File: src/rtl/cp0_pkg.sv
// Shared CP0 definitions: coprocessor op codes, register addresses, field positions.
package cp0_pkg;

  typedef enum logic [1:0] {
    EXE_CP_NONE  = 2'd0,
    EXE_CP_STORE = 2'd1,
    EXE_CP0_ERET = 2'd2
  } cp_oper_e;

  typedef enum logic {
    CP0_IDLE,
    CP0_IN_SVC
  } cp0_state_e;

  localparam logic [4:0] CP0_COUNT   = 5'd9;
  localparam logic [4:0] CP0_COMPARE = 5'd11;
  localparam logic [4:0] CP0_STATUS  = 5'd12;
  localparam logic [4:0] CP0_CAUSE   = 5'd13;
  localparam logic [4:0] CP0_EPCR    = 5'd14;
  localparam logic [4:0] CP0_EHBR    = 5'd15;

  localparam int unsigned ST_IE  = 0;
  localparam int unsigned ST_EXL = 1;
  localparam int unsigned ST_IM  = 8;
  localparam int unsigned CA_EXC = 2;
  localparam int unsigned CA_IP  = 8;

endpackage

File: src/rtl/cp0_irq_prio.sv
// Fixed-priority encoder: lowest set request index wins.
module cp0_irq_prio #(
  parameter int unsigned N = 8
) (
  input  logic [N-1:0] req_i,
  output logic         valid_o,
  output logic [2:0]   id_o
);

  always_comb begin
    valid_o = 1'b0;
    id_o    = '0;
    // Scan downward so the lowest requesting index is the last one assigned.
    for (int unsigned i = N; i > 0; i--) begin
      if (req_i[i-1]) begin
        valid_o = 1'b1;
        id_o    = 3'(i - 1);
      end
    end
  end

endmodule

File: src/rtl/cp0_vec_irq.sv
// CP0 with edge-latched, masked, fixed-priority vectored interrupts and EXL nesting guard.
// Define CP0_TIMER_EN to add COUNT/COMPARE and a timer interrupt line at index NUM_IRQ.
module cp0_vec_irq
  import cp0_pkg::*;
#(
  parameter int unsigned NUM_IRQ   = 8,
  parameter int unsigned VEC_SHIFT = 5
) (
  input  logic               clk,
  input  logic               rst,
  input  logic [1:0]         oper,
  input  logic [4:0]         addr_r,
  output logic [31:0]        data_r,
  input  logic [4:0]         addr_w,
  input  logic [31:0]        data_w,
  input  logic               ir_en,
  input  logic [NUM_IRQ-1:0] ir_in,
  input  logic [31:0]        ret_addr,
  output logic               jump_en,
  output logic [31:0]        jump_addr,
  output logic [2:0]         ir_id
);

`ifdef CP0_TIMER_EN
  localparam int unsigned NL = NUM_IRQ + 1;
`else
  localparam int unsigned NL = NUM_IRQ;
`endif

  cp0_state_e         state_q, state_d;
  logic               ie_q, ie_d;
  logic [NL-1:0]      im_q, im_d;
  logic [NL-1:0]      ip_q, ip_d;
  logic [2:0]         exc_q, exc_d;
  logic [31:0]        epc_q, epc_d;
  logic [31:0]        ehbr_q, ehbr_d;
  logic [NUM_IRQ-1:0] irq_q, irq_d;
`ifdef CP0_TIMER_EN
  logic [31:0]        count_q, count_d;
  logic [31:0]        cmp_q, cmp_d;
  logic               tvalid_q, tvalid_d;
`endif

  logic        pend_valid;
  logic [2:0]  pend_id;
  logic        is_store, is_eret, take;
  logic [31:0] status_rd, cause_rd;

  cp0_irq_prio #(.N(NL)) u_prio (
    .req_i   (ip_q & im_q),
    .valid_o (pend_valid),
    .id_o    (pend_id)
  );

  assign is_store = (oper == EXE_CP_STORE);
  assign is_eret  = (oper == EXE_CP0_ERET);
  assign take     = ir_en && ie_q && (state_q == CP0_IDLE) && pend_valid && !is_eret;

  always_comb begin
    state_d = state_q;
    ie_d    = ie_q;
    im_d    = im_q;
    ip_d    = ip_q;
    exc_d   = exc_q;
    epc_d   = epc_q;
    ehbr_d  = ehbr_q;
    irq_d   = ir_in;
`ifdef CP0_TIMER_EN
    count_d  = count_q + 32'd1;
    cmp_d    = cmp_q;
    tvalid_d = 1'b1;
`endif
    jump_en   = 1'b0;
    jump_addr = '0;
    ir_id     = '0;

    if (take) begin
      jump_en   = 1'b1;
      jump_addr = ehbr_q + (32'(pend_id) << VEC_SHIFT);
      ir_id     = pend_id;
    end else if (is_eret) begin
      jump_en   = 1'b1;
      jump_addr = epc_q;
    end

    if (is_store) begin
      case (addr_w)
        CP0_STATUS: begin
          ie_d    = data_w[ST_IE];
          state_d = data_w[ST_EXL] ? CP0_IN_SVC : CP0_IDLE;
          im_d    = data_w[ST_IM +: NL];
        end
        CP0_CAUSE: ip_d   = data_w[CA_IP +: NL];
        CP0_EPCR:  epc_d  = data_w;
        CP0_EHBR:  ehbr_d = data_w;
`ifdef CP0_TIMER_EN
        CP0_COUNT:   count_d = data_w;
        CP0_COMPARE: cmp_d   = data_w;
`endif
        default: ;
      endcase
    end

    // Take updates are applied after the MTC0 write so they win on shared fields.
    if (take) begin
      epc_d   = ret_addr;
      state_d = CP0_IN_SVC;
      exc_d   = pend_id;
      for (int unsigned i = 0; i < NL; i++) begin
        if (pend_id == 3'(i)) ip_d[i] = 1'b0;
      end
    end else if (is_eret) begin
      state_d = CP0_IDLE;
    end

    ip_d[NUM_IRQ-1:0] = ip_d[NUM_IRQ-1:0] | (ir_in & ~irq_q);
`ifdef CP0_TIMER_EN
    if (tvalid_q && (count_q == cmp_q)) ip_d[NUM_IRQ] = 1'b1;
    if (is_store && (addr_w == CP0_COMPARE)) ip_d[NUM_IRQ] = 1'b0;
`endif
  end

  always_ff @(posedge clk) begin
    if (rst) begin
      state_q  <= CP0_IDLE;
      ie_q     <= 1'b0;
      im_q     <= '0;
      ip_q     <= '0;
      exc_q    <= '0;
      epc_q    <= '0;
      ehbr_q   <= '0;
      irq_q    <= '0;
`ifdef CP0_TIMER_EN
      count_q  <= '0;
      cmp_q    <= '0;
      tvalid_q <= 1'b0;
`endif
    end else begin
      state_q  <= state_d;
      ie_q     <= ie_d;
      im_q     <= im_d;
      ip_q     <= ip_d;
      exc_q    <= exc_d;
      epc_q    <= epc_d;
      ehbr_q   <= ehbr_d;
      irq_q    <= irq_d;
`ifdef CP0_TIMER_EN
      count_q  <= count_d;
      cmp_q    <= cmp_d;
      tvalid_q <= tvalid_d;
`endif
    end
  end

  always_comb begin
    status_rd              = '0;
    status_rd[ST_IE]       = ie_q;
    status_rd[ST_EXL]      = (state_q == CP0_IN_SVC);
    status_rd[ST_IM +: NL] = im_q;
    cause_rd               = '0;
    cause_rd[CA_IP +: NL]  = ip_q;
    cause_rd[CA_EXC +: 5]  = {2'b00, exc_q};
  end

  always_comb begin
    case (addr_r)
      CP0_STATUS:  data_r = status_rd;
      CP0_CAUSE:   data_r = cause_rd;
      CP0_EPCR:    data_r = epc_q;
      CP0_EHBR:    data_r = ehbr_q;
`ifdef CP0_TIMER_EN
      CP0_COUNT:   data_r = count_q;
      CP0_COMPARE: data_r = cmp_q;
`endif
      default:     data_r = '0;
    endcase
  end

endmodule

File: config.mk
export PLATFORM = ihp-sg13g2
export DESIGN_NAME = cp0_vec_irq
export DESIGN_NICKNAME = d
export VERILOG_FILES = /design/src/rtl/cp0_pkg.sv /design/src/rtl/cp0_irq_prio.sv /design/src/rtl/cp0_vec_irq.sv
export SDC_FILE = /design/constraint.sdc
export NUM_CORES = 1
export LEC_CHECK = 0
export BUFFER_PORTS_ARGS = -buffer_cell sg13g2_buf_2
export CAP_MARGIN = 20
export CORE_MARGIN = 24
export CORE_UTILIZATION = 51
export DETAILED_ROUTE_END_ITERATION = 6
export PLACE_DENSITY = 0.86
export SLEW_MARGIN = 10
export SYNTH_ARGS = -nofsm -noshare
export SYNTH_HDL_FRONTEND = slang
export SYNTH_SLANG_ARGS = --single-unit
File: constraint.sdc
create_clock -name clk -period 1.25 [get_ports clk]
set_clock_uncertainty 0.05 [all_clocks]
set_input_delay 0.0625 -clock clk [delete_from_list [all_inputs] [get_ports clk]]
set_output_delay 0.0625 -clock clk [all_outputs]
set_load 0.02 [all_outputs]
# [After elaboration in Yosys (flattened, before gate mapping)]
# Index checks and enable logic that the tools add are counted.
[op_classes] add_sub_neg=1 multipliers=0 n_div=0 order_cmp=0 n_eq_ne=17 shift=0 muxes=41 n_bitwise=5 reduce_logical=14
[op_table] cell="2-to-1 mux 32 bit" n=5
[op_table] cell="case mux 32 bit (4 select lines)" n=1
[op_table] cell="== test 5 x 4 -> 1 bit (second input constant)" n=8
[op_table] cell="adder 32 x 8 -> 32 bit" n=1
[op_table] cell="2-to-1 mux 3 bit" n=9
[op_table] cell="2-to-1 mux 8 bit" n=3
[op_table] cell="2-to-1 mux 1 bit" n=23
[op_table] cell="bitwise AND 8 bit" n=2
[op_table] cell="== test 3 bit (second input constant)" n=4
[op_table] cell="inverter 8 bit" n=1
[op_table] cell="OR 8 bit" n=1
[op_table] cell="AND reduction 2 bit" n=4
[op_table] cell="== test 3 x 2 -> 1 bit (second input constant)" n=2
[op_table] cell="nonzero test 3 bit" n=2
[op_table] cell="logical AND 1 bit" n=4
[op_table] cell="nonzero test 2 bit" n=2
[op_table] cell="== test 3 x 1 -> 1 bit (second input constant)" n=1
[op_table] cell="logical NOT 3 bit" n=1
[op_table] cell="== test 2 x 1 -> 1 bit (second input constant)" n=1
[op_table] cell="== test 2 bit (second input constant)" n=1
[op_table] cell="logical NOT 1 bit" n=1
[op_table] cell="inverter 1 bit" n=1
[word_totals] register_bits=93 latch_bits=0 mem_bits_rw=0 mem_bits_ro=0 input_bits=87 word_cells=86 n_memories=0

# [Depth between registers and ports, before layout]
# Gate-level depths: netlist of run 1.
[logic_depth] word_depth=13 depth_mapped=10 ltp_nobuf=7

# [Cells and area by module]
# Synthesis of run 1 repeated with hierarchy kept, for this count alone.
[unflattened] cells_unflattened=781 area_unflattened_um2=11050.1
[by_module_without_submodules] mod="cp0_vec_irq" instances=1 cells_each=765 area_per_inst_um2=10895.9
[by_module_without_submodules] mod="cp0_irq_prio" instances=1 cells_each=16 area_per_inst_um2=154.2

# [Least setup slack after synthesis of run 1]
# No wires, ideal clock.
[synth_path] path_kind="register to output" startpoint="register ip_q[3]" endpoint="output jump_addr[23]" arrival_ns=1.308 t_required_ns=1.138 setup_slack_ns=-0.170 stages_incl_launch_ff=10 path_cell_list="dfrbpq_1 > a22oi_1 > buf_1 > and2_1 > a221oi_1 > nor2_2 > buf_4 > o21ai_1 > xor2_1 > o21ai_1"
[synth_via] elab_chain_cells=8 elab_cells_between_ends=13 classes_between="1 x add/sub; 9 x mux; 1 x bitwise; 2 x reduce/logical"
[synth_lines] item="start, declared" line="cp0_vec_irq.sv:33" rtl="logic [NL-1:0] ip_q, ip_d;"
[synth_lines] item="start signal, assigned" line="cp0_vec_irq.sv:142" rtl="ip_q <= ip_d;"
[synth_lines] item="bitwise AND 8 bit *" line="cp0_vec_irq.sv:50" rtl=".req_i (ip_q & im_q),"
[synth_lines] item="parallel branches: the longest is 6 deep, another holds adder 32 x 8 -> 32 bit"
[synth_lines] item="2-to-1 mux 32 bit *" line="cp0_vec_irq.sv:77" rtl="if (take) begin"
[synth_lines] item="end, declared" line="cp0_vec_irq.sv:20" rtl="output logic [31:0] jump_addr,"
# Every way passes the cells marked *.

# [Worst setup path in the final report of run 1]
[layout_path] startpoint="register ip_q[7]" endpoint="output jump_addr[28]"
[layout_via] elab_chain_cells=12 elab_cells_between_ends=21 classes_between="1 x add/sub; 17 x mux; 1 x bitwise; 2 x reduce/logical"
[layout_lines] item="bitwise AND 8 bit *" line="cp0_vec_irq.sv:50"
[layout_lines] item="parallel branches: the longest is 10 deep, another holds adder 32 x 8 -> 32 bit"
[layout_lines] item="2-to-1 mux 32 bit *" line="cp0_vec_irq.sv:77"
# Marked as above.

==> impl_metrics.csv, run 1 <==
group,metric,value,unit
route,wl_metal2,18.6,mm
placement,portBuffers,154,
critical_path,cpLargestDelayFamily,"buffers and inverters",
timing,fin_ws,-0.821,ns
route,wirelength,40.0,mm
cts,cts_htree_levels,4,
logic_synthesis,synth_warnings,1,
critical_path,slowest_delay,0.20,ns
floorplan,ioPinCount,155,
timing,setup_viol,75,
layout,final_layout_size_suffix_gt1_share,26.1,%
timing,period_needed,2.07,ns
layout,diodes,0,
timing,finalHoldViolCount,0,
route,firstDrtPassIters,5,
global_routing,track_usage,12.7,%
floorplan,die_width,197,um
timing,rsz0062_at_grt,"yes",
layout,fillCellCount,692,
layout,final_nets,1396,
job,cap_violations,0,
placement,dpl_cell_area,14600,sq um
logic_synthesis,synth_area_leaders,"dfrbpq_1 40%, nand2_1 8.4%, mux2_1 7.2%",
critical_path,crit_chain,"buf_2 > nand2_2 > o21ai_1 > nand4_1 > buf_1 > a22oi_1 > buf_8 > buf_8 > o21ai_1 > xor2_1 > o21ai_1 > buf_2",
critical_path,worstSetupPathType,"flop to output port",
timing,drv_fanout,1,
global_routing,grt_pass1_vias,7659,
hold_path,hp-class,"input port to flop",
cts,cts_tree,"done",
logic_synthesis,synth_top_area_cell,"dfrbpq_1",
outcome,violations,"max-fanout violations, negative setup slack",
critical_path,worstSetupStartpoint,"ip_q[7]",
critical_path,required,1.14,ns
logic_synthesis,ys_types,39,
cts,numCtsBuffers,17,
route,metal3_length,15.8,mm
critical_path,r2r_start,"im_q[2]",
timing,fmax,0.483,GHz
route,drtAntennaViolNets,0,
critical_path,path_max_fanout,7,
pwr,p_per_area,435,nW/um^2
global_routing,grt_max_degree,17,
outcome,outcome,"complete, but fails checks",
floorplan,taps,0,
layout,seq_area,4570,sq um
global_routing,antenna_found_initial,0,
critical_path,crit_top_cell,"o21ai_1",
layout,syn_to_final_growth,56.2,%
floorplan,die_y,197,um
logic_synthesis,ys_seq_elements,93,
timing,maxSlewViolCount,0,
critical_path,crit_buf_inv,5,
critical_path,arrival,1.96,ns
cts,cts_root_buffer,"buf_8",
global_routing,grt_pass1_wl,55.7,mm
layout,final_util,82.6,%
pwr,peakVddDrop,17.4,mV
timing,worst_pin_slew,0.300,ns
hold_path,hold_path.startpoint,"addr_w[0]",
floorplan,rows,38,
logic_synthesis,synth_top_area_share,40.3,%
cts,clk_path_buf_depth,2,
global_routing,grt.overflow.total,0,
critical_path,critical-path-slowest-cell,"nand4_1",
floorplan,dieArea,38700,sq um
pwr,p_leak,0.424,uW
cts,cts.sinks,93,
route,via_count,8266,
logic_synthesis,netlist_area,11300,sq um
pwr,finalPower,7670,uW
route,routed-wl-metal4,5.51,mm
placement,dpl_worst_slack,-0.363,ns
route,route.detailed.drc,0,
floorplan,core,21400,sq um
critical_path,start_kind,"flop",
timing,period_share,166,%
cts,clk_transition_reported_paths,0.03,ns
timing,slew_headroom,88.0,%
route,drt-initial-drc-count,807,
placement,globalplace.congestion,0.585,
logic_synthesis,seq_area_frac_synth,40.3,%
layout,fin_area,17600,sq um
logic_synthesis,avgSynthCellArea,14.0,sq um
route,via_per_inst,6.25,
logic_synthesis,synth_cells,806,
placement,hpwlAfterDp,26.0,mm
logic_synthesis,synthFlopType,"dfrbpq_1",
layout,multi_input_area,6030,sq um
floorplan,initial_core_util,52.9,%
route,post_drt_wl_per_cell,30.2,um
timing,finalSetupTns,-34.17,ns
cts,insertion_delay,0.30,ns
critical_path,cp-end-kind,"output port",
## path summary, 6_finish.rpt
| check | depth (start not counted) | slack, ns | endpoint |
|---|---|---|---|
| max | 12 | -0.82 | jump_addr[28] |
| min | 4 | 0.03 | ie_q |
| max reg2reg | 13 | -0.42 | epc_q[1] |
| min reg2reg | 2 | 0.27 | ehbr_q[2] |
## final cells by class
| class | instances | area share, % |
|---|---|---|
| multi-input cells | 590 | 34.2 |
| repair buffers | 460 | 29.4 |
| flip-flops and latches | 93 | 25.9 |
| clock buffers | 29 | 4.74 |
| tie cells | 93 | 3.83 |
| inverters | 54 | 1.79 |
| clock inverters | 3 | 0.0925 |
## stage by stage
step           std cells  hold WS, ns
2_1_floorplan        898        0.103
5_1_grt             1322       0.0260
3_5_place_dp        1176        0.173
6_report            1322       0.0297
3_3_place_gp        1175        0.171
4_1_cts             1295      0.00185
## synthesized netlist by cell type (2+ instances only)
cell / n
nand3_1: 7
and2_1: 12
dfrbpq_1: 93
nor2_2: 2
mux2_1: 45
xnor2_1: 8
xor2_1: 19
nand2_1: 131
a21oi_1: 57
o21ai_1: 60
buf_2: 13
nor3_2: 2
a21o_1: 5
nor4_1: 7
a221oi_1: 2
inv_1: 54
nand4_1: 5
nand3b_1: 4
nor2_1: 82
a22oi_1: 51
and3_1: 7
nor2b_1: 18
nor3_1: 42
buf_4: 4
or2_1: 4
and4_1: 4
nand2_2: 4
buf_1: 45
nand2b_1: 6
buf_8: 4
## cells in the final DEF, fill, tap and decap left out, types with 5 or more instances in the layout
master,netlist,routed
nor3_2,2,16
nand2_2,4,9
inv_1,54,53
buf_1,45,152
nand4_1,5,5
nand3_1,7,7
xnor2_1,8,8
nand2b_1,6,6
a21oi_1,57,54
buf_8,4,47
mux2_1,45,45
buf_4,4,9
buf_16,1,17
and2_1,12,11
tiehi,1,93
nor2b_1,18,17
a22oi_1,51,51
dfrbpq_1,93,83
o21ai_1,60,60
dfrbpq_2,0,10
and3_1,7,6
nor2_2,2,28
nor3_1,42,28
buf_2,13,192
xor2_1,19,19
nor4_1,7,6
nand2_1,131,126
nor2_1,82,56
dlygate4sd3_1,0,72
## worst register-to-register path: stages, from the launching register on
cell	delay, ns
dfrbpq_2	0.20
a22oi_1	0.11
buf_2	0.16
buf_2	0.11
inv_4	0.03
nor2_2	0.07
buf_1	0.08
a21o_2	0.18
buf_8	0.12
buf_8	0.07
buf_2	0.09
buf_8	0.09
nor2_1	0.06
nor3_2	0.11
## kinds of logic after synthesis
family | synth area share, %
simple gates | 25.1
flops | 40.3
mux | 7.40
compound gates | 15.2
other cells | 0.0642
xor+xnor | 3.47
buf+inv | 8.42
## what timing repair did
action	4_1_cts	5_1_grt
setup buffers	19	29
hold buffers	72	0
endpoints found under the setup margin	75	85
gates resized for setup	48	85
hold endpoints to repair	89	0
pin swaps	42	59
## flip-flops by register name (all words and copies together), names as in the netlist
register	count
ip_q	8
ehbr_q	32
state_q	1
epc_q	32
irq_q	8
ie_q	1
exc_q	3
im_q	8
## metal layers
| metal | part of all wire (%) | GRT usage, % |
|---|---|---|
| Metal5 | 0.11 | 0 |
| Metal2 | 47 | 32.9 |
| Metal3 | 39 | 17.8 |
| Metal4 | 14 | 1.75 |
## power breakdown
group | internal, uW | switching (uW) | total [uW]
logic | 288 | 262 | 550
clock network | 2030 | 999 | 3030
registers | 4080 | 16.9 | 4090
No activity file was read; power rests on OpenSTA's default activity.
==> inputs of run 2 (changes only) <==
--- a/config.mk
+++ b/config.mk
@@ -5,12 +5,14 @@
 export SDC_FILE = /design/constraint.sdc
 export NUM_CORES = 1
 export LEC_CHECK = 0
+export ABC_AREA = 1
 export BUFFER_PORTS_ARGS = -buffer_cell sg13g2_buf_2
 export CAP_MARGIN = 20
 export CORE_MARGIN = 24
-export CORE_UTILIZATION = 51
+export CORE_UTILIZATION = 49
 export DETAILED_ROUTE_END_ITERATION = 6
-export PLACE_DENSITY = 0.86
+export GPL_ROUTABILITY_DRIVEN = 0
+export PLACE_DENSITY = 0.85
 export SLEW_MARGIN = 10
 export SYNTH_ARGS = -nofsm -noshare
 export SYNTH_HDL_FRONTEND = slang
==> run 2 against run 1 <==
  * The run ends with negative hold slack, max-fanout violations, negative setup slack unresolved
  * Setup slack got worse by 1.4 ns
  * Sequential share of layout area rose by 1.6 points
  * Critical path depth rose by 12
  * Sequential power barely moved
  * Synthesized area fell by 12%
  * Clock power rose by 2%
  * First-iteration DRC count rose by 57%
  * Largest cell class is now non-clock buffers
  * Largest power group unchanged
==> impl_metrics.csv, run 2 <==
group,metric,value,unit
floorplan,die_y,190,um
layout,syn_to_final_growth,67.1,%
placement,hpwlAfterDp,23.2,mm
cts,cts_tree,"done",
logic_synthesis,seq_area_frac_synth,45.8,%
logic_synthesis,ys_types,26,
timing,maxSlewViolCount,0,
floorplan,ioPinCount,155,
cts,cts_root_buffer,"buf_8",
critical_path,r2r_start,"im_q[1]",
floorplan,rows,37,
layout,diodes,0,
timing,fin_ws,-2.19,ns
floorplan,initial_core_util,50.0,%
timing,hold_ws,-0.0243,ns
route,post_drt_wl_per_cell,34.5,um
layout,seq_area,4570,sq um
critical_path,start_kind,"flop",
timing,slew_headroom,89.2,%
logic_synthesis,synth_warnings,1,
critical_path,crit_end,"jump_addr[30]",
critical_path,critical-path-slowest-cell,"nand3_1",
cts,cts.sinks,93,
critical_path,reg2reg_depth,16,
placement,dpl_worst_slack,-1.21,ns
timing,finalSetupTns,-59.56,ns
cts,cts_htree_levels,4,
timing,finalHoldViolCount,1,
hold_path,hp-class,"input port to flop",
layout,multi_input_area,4850,sq um
placement,portBuffers,154,
critical_path,arrival,3.33,ns
floorplan,taps,0,
floorplan,die_width,190,um
global_routing,grt_pass1_vias,7424,
critical_path,worstSetupPathType,"flop to output port",
global_routing,grt.overflow.total,0,
critical_path,cp-end-kind,"output port",
logic_synthesis,synth_top_area_cell,"dfrbpq_1",
cts,clk_transition_reported_paths,0.03,ns
layout,final_cells,1274,
route,via_per_inst,6.66,
logic_synthesis,ys_seq_elements,93,
timing,rsz0062_at_grt,"yes",
critical_path,slowest_delay,0.20,ns
pwr,p_per_area,467,nW/um^2
critical_path,path_max_fanout,4,
layout,reg_top3,"ehbr_q: 32 flops, epc_q: 32 flops",
outcome,violations,"negative hold slack, max-fanout violations, negative setup slack",
critical_path,r2r-end,"epc_q[7]",
timing,drv_fanout,1,
floorplan,core,19900,sq um
placement,dpl.cell_count,1118,
timing,period_needed,3.44,ns
timing,worst_pin_slew,0.271,ns
logic_synthesis,synth_top_area_share,45.8,%
logic_synthesis,synthFlopType,"dfrbpq_1",
timing,fmax,0.291,GHz
critical_path,r2r_setup_slack,-0.47,ns
global_routing,track_usage,13.6,%
timing,setup_viol,81,
cts,clk_path_buf_depth,2,
logic_synthesis,avgSynthCellArea,13.3,sq um
logic_synthesis,synth_area_leaders,"dfrbpq_1 46%, nand2_1 10%, o21ai_1 8.8%",
layout,final_nets,1348,
job,cap_violations,0,
global_routing,antenna_found_initial,0,
route,firstDrtPassIters,5,
layout,layout_commonest_cell,"buf_2",
layout,fillCellCount,597,
route,via_count,8483,
cts,insertion_delay,0.31,ns
critical_path,required,1.14,ns
global_routing,grt_pass1_wl,55.8,mm
pwr,p_leak,0.394,uW
route,drt-initial-drc-count,1267,
logic_synthesis,synth_cells,747,
floorplan,dieArea,36300,sq um
route,wirelength,43.9,mm
pwr,peakVddDrop,10.8,mV
global_routing,grt_max_degree,17,
timing,period_share,275,%
logic_synthesis,synth_common_cells,"137 x nand2_1, 103 x inv_1, 96 x o21ai_1, 93 x dfrbpq_1, 75 x a21oi_1",
layout,mostFrequentLayoutCells,"180 x buf_2, 164 x buf_1, 97 x nand2_1",
route,drtAntennaViolNets,0,
logic_synthesis,netlist_area,9940,sq um
route,route.detailed.drc,0,
outcome,outcome,"complete, but fails checks",
logic_synthesis,synth.most_common_cell,"nand2_1",
cts,numCtsBuffers,17,
critical_path,crit_chain,"nand2_2 > nand2_2 > nand2b_2 > nand2_2 > nand2_2 > xnor2_1 > nand3_1 > nand3_1 > nand4_1 > buf_2 > nor3_2 > nand4_1 > nor3_2 > nand3_1 > nor3_2 > buf_1 > nand3_1 > buf_4 > nor3_2 > nand2_2 > buf_1 > nand2_2 > o21ai_1 > buf_2",
layout,final_layout_size_suffix_gt1_share,29.4,%
critical_path,worstSetupStartpoint,"im_q[5]",
pwr,finalPower,7760,uW
critical_path,crit_top_cell,"nand2_2",
run 2: cell types whose count changed after synthesis, sizes merged, moves of 18 or more:
cell	change
inv	+50
mux2	-44
nand3	+36
o21ai	+36
nor3	-35
nor2	-28
buf	-24
a21oi	+18
xor2	-18
run 2: kinds of logic (layout without fill, tap and decap cells):
kind of cell | count (synthesis) | count (layout) | synth area share (%)
simple gates | 278 | 278 | 22.6
compound gates | 223 | 223 | 21.7
buf+inv | 147 | 582 | 8.96
flops | 93 | 93 | 45.8
xor+xnor | 3 | 3 | 0.438
mux | 2 | 2 | 0.365
other cells | 1 | 93 | 0.0730
run 2: timing repair:
action / in CTS / in global routing
endpoints found under the hold margin: 88 / 0
setup buffers: 48 / 45
hold buffers: 72 / 0
gates resized for setup: 112 / 71
pin swaps: 24 / 39
setup endpoints to repair: 78 / 88
run 2: worst min-delay path by stage:
stage	from	end	slack (ns)	cells past startpoint
global placement	ir_in[3]	irq_q[3]	0.18	2
global route	ret_addr[20]	epc_q[20]	-0.04	3
detailed placement	ir_in[4]	irq_q[4]	0.18	2
finish	ret_addr[20]	epc_q[20]	-0.02	3
floorplan	ir_in[0]	irq_q[0]	0.10	1
CTS	ret_addr[20]	epc_q[20]	0.009	3
run 2: per-stage QoR:
| step | util [%] | area [sq um] |
|---|---|---|
| 3_5_place_dp | 66.5 | 13200 |
| 5_1_grt | 83.6 | 16600 |
| 6_report | 83.6 | 16600 |
| 4_1_cts | 81.0 | 16100 |
| 2_1_floorplan | - | 10600 |
| 3_3_place_gp | 66.5 | 13200 |
run 2: critical path, delay by kind of cell (launching register included):
kind	cells	cell delay, ns
AOI/OAI and AO/OA	1	0.06
buffers and inverters	5	0.55
and+or+nand+nor	17	2.07
DFF	1	0.18
xor gates and xnor gates	1	0.14
run 2: area by class of cell:
type / instances / area share, %
Tie cell: 93 / 4.06
Sequential cell: 93 / 27.5
Clock inverter: 3 / 0.0983
Inverter: 104 / 3.73
Multi-Input combinational cell: 506 / 29.2
Clock buffer: 29 / 5.03
Timing Repair Buffer: 446 / 30.4
run 2: metal layers:
metal	routed length [um]	global-route usage, %	share of wire [%]
Metal5	177	0	0.40
Metal4	8020	2.52	18
Metal3	16100	18.4	37
Metal2	19600	36.0	45
run 2: report_power, final:
part           internal, uW  switching [uW]
Combinational           274             295
Sequential             4080            18.9
Clock                  2030            1060
Total                  6390            1370
==> inputs of run 3 (changes only) <==
--- a/config.mk
+++ b/config.mk
@@ -13,6 +13,7 @@
 export DETAILED_ROUTE_END_ITERATION = 6
 export GPL_ROUTABILITY_DRIVEN = 0
 export PLACE_DENSITY = 0.85
+export SKIP_CTS_REPAIR_TIMING = 1
 export SLEW_MARGIN = 10
 export SYNTH_ARGS = -nofsm -noshare
 export SYNTH_HDL_FRONTEND = slang
==> run 3 against run 2 <==
  * Final area shrank 6.0%
  * The flow finishes with violations (max-fanout violations, negative setup slack)
  * Flip-flop and latch count is the same
  * Largest power group unchanged
  * Wire length shrank 22%
  * Critical path type unchanged
==> impl_metrics.csv, run 3 (synthesis results as in run 2) <==
group,metric,value,unit
outcome,outcome,"complete, but fails checks",
outcome,violations,"max-fanout violations, negative setup slack",
layout,final_nets,1308,
timing,fin_ws,-1.80,ns
route,via_count,7340,
pwr,p_leak,0.417,uW
timing,period_share,244,%
placement,hpwlAfterDp,23.2,mm
global_routing,track_usage,10.5,%
layout,fillCellCount,742,
global_routing,grt_max_degree,17,
critical_path,worstSetupPathType,"flop to output port",
floorplan,ioPinCount,155,
pwr,peakVddDrop,12.2,mV
route,route.detailed.drc,0,
cts,cts_htree_levels,4,
global_routing,antenna_found_initial,0,
critical_path,critical-path-slowest-cell,"nand4_1",
timing,rsz0062_at_grt,"yes",
layout,reg_top3,"ehbr_q: 32 flops, epc_q: 32 flops",
route,post_drt_wl_per_cell,27.8,um
cts,cts_root_buffer,"buf_8",
pwr,finalPower,7630,uW
global_routing,grt_pass1_vias,6263,
cts,numCtsBuffers,17,
critical_path,cp-end-kind,"output port",
critical_path,path_max_fanout,4,
timing,worst_pin_slew,0.230,ns
hold_path,hp-class,"input port to flop",
cts,cts_tree,"done",
route,wirelength,34.3,mm
critical_path,start_kind,"flop",
timing,period_needed,3.05,ns
floorplan,taps,0,
layout,syn_to_final_growth,57.1,%
cts,insertion_delay,0.30,ns
floorplan,die_width,190,um
timing,maxSlewViolCount,0,
placement,portBuffers,154,
job,cap_violations,0,
route,firstDrtPassIters,5,
cts,clk_transition_reported_paths,0.03,ns
critical_path,arrival,2.94,ns
route,via_per_inst,5.95,
layout,final_util,78.6,%
floorplan,initial_core_util,50.0,%
route,drt-initial-drc-count,730,
timing,fmax,0.327,GHz
floorplan,die_y,190,um
layout,mostFrequentLayoutCells,"176 x buf_2, 143 x buf_1, 120 x nand2_1",
timing,setup_viol,92,
global_routing,grt_pass1_wl,43.0,mm
cts,clk_path_buf_depth,2,
cts,cts.sinks,93,
critical_path,slowest_delay,0.22,ns
floorplan,core,19900,sq um
critical_path,required,1.14,ns
floorplan,dieArea,36300,sq um
layout,layout_commonest_cell,"buf_2",
floorplan,rows,37,
layout,final_layout_size_suffix_gt1_share,23.5,%
global_routing,grt.overflow.total,0,
timing,drv_fanout,1,
timing,finalHoldViolCount,0,
layout,diodes,0,
critical_path,crit_chain,"nand2_1 > nand2_2 > nor2_2 > nor2b_1 > inv_1 > nor2_1 > inv_1 > nand3_1 > nand4_1 > nor3_2 > nand4_1 > nor3_2 > nand3_1 > nor3_2 > nand3_1 > buf_4 > nor3_2 > nand2_2 > nand2_2 > nand3_1 > nand2_2 > buf_8",
pwr,p_per_area,489,nW/um^2
timing,slew_headroom,90.8,%
route,drtAntennaViolNets,0,
[run 3: cell types whose count changed in the layout (fill, tap and decap cells not counted), moves of 4 or more]
| cell | before | now |
|---|---|---|
| nor2_2 | 26 | 14 |
| a21oi_1 | 54 | 71 |
| nand2_1 | 97 | 120 |
| buf_8 | 28 | 19 |
| nand2_2 | 53 | 30 |
| buf_16 | 25 | 17 |
| dfrbpq_2 | 9 | 3 |
| inv_4 | 7 | 3 |
| buf_2 | 180 | 176 |
| buf_1 | 164 | 143 |
| a21oi_2 | 22 | 5 |
| nor2_1 | 30 | 42 |
| inv_1 | 91 | 96 |
| dfrbpq_1 | 84 | 90 |
[run 3: per-layer routing]
metal | wire length (um) | GRT usage (%) | vias up
Metal1 | - | - | 3428
Metal2 | 16900 | 27.6 | 3370
Metal3 | 13400 | 15.5 | 536
Metal4 | 3920 | 0.406 | 6
Metal5 | 57 | 0 | -
[run 3: critical path: cells and delay by family, from the launching register on]
| kind | cells | cell delay, ns |
|---|---|---|
| buf+inv | 4 | 0.33 |
| flops | 1 | 0.18 |
| simple gates | 18 | 2.10 |
[run 3: final timing paths]
check,from,cells past startpoint,slack (ns),to
max,ip_q[0],22,-1.80,jump_addr[31]
min reg2reg,exc_q[2],2,0.26,exc_q[2]
max reg2reg,im_q[4],14,-0.31,epc_q[23]
min,ret_addr[29],3,0.03,epc_q[29]
[run 3: cell type report]
class                      instances  area, sq um  share of cell area, %
inverter                         104          597                   3.82
clock buffer                      29          836                   5.36
timing repair buffer             406         4310                   27.6
multi-input combinational        506         4620                   29.6
sequential                        93         4560                   29.2
clock inverter                     3         16.3                  0.105
tie                               93          675                   4.32
[run 3: through the flow]
step                      std cells  instance area, sq um  worst slack (ns)  hold WS, ns  TNS, ns
after CTS                      1150                 14100             -1.59       -0.141   -37.31
final                          1234                 15600             -1.80       0.0268   -45.32
after detailed placement       1118                 13200             -1.21        0.177   -24.35
after global routing           1234                 15600             -2.06      0.00458   -55.24
after floorplan                 839                 10600             -1.17        0.103   -16.12
after global placement         1118                 13200             -1.04        0.177   -19.45
[run 3: power by group]
| group | internal, uW | total, uW | switching, uW |
|---|---|---|---|
| clock | 2030 | 3020 | 985 |
| combinational | 263 | 518 | 255 |
| sequential | 4080 | 4100 | 15.5 |
| total | 6370 | 7630 | 1260 |
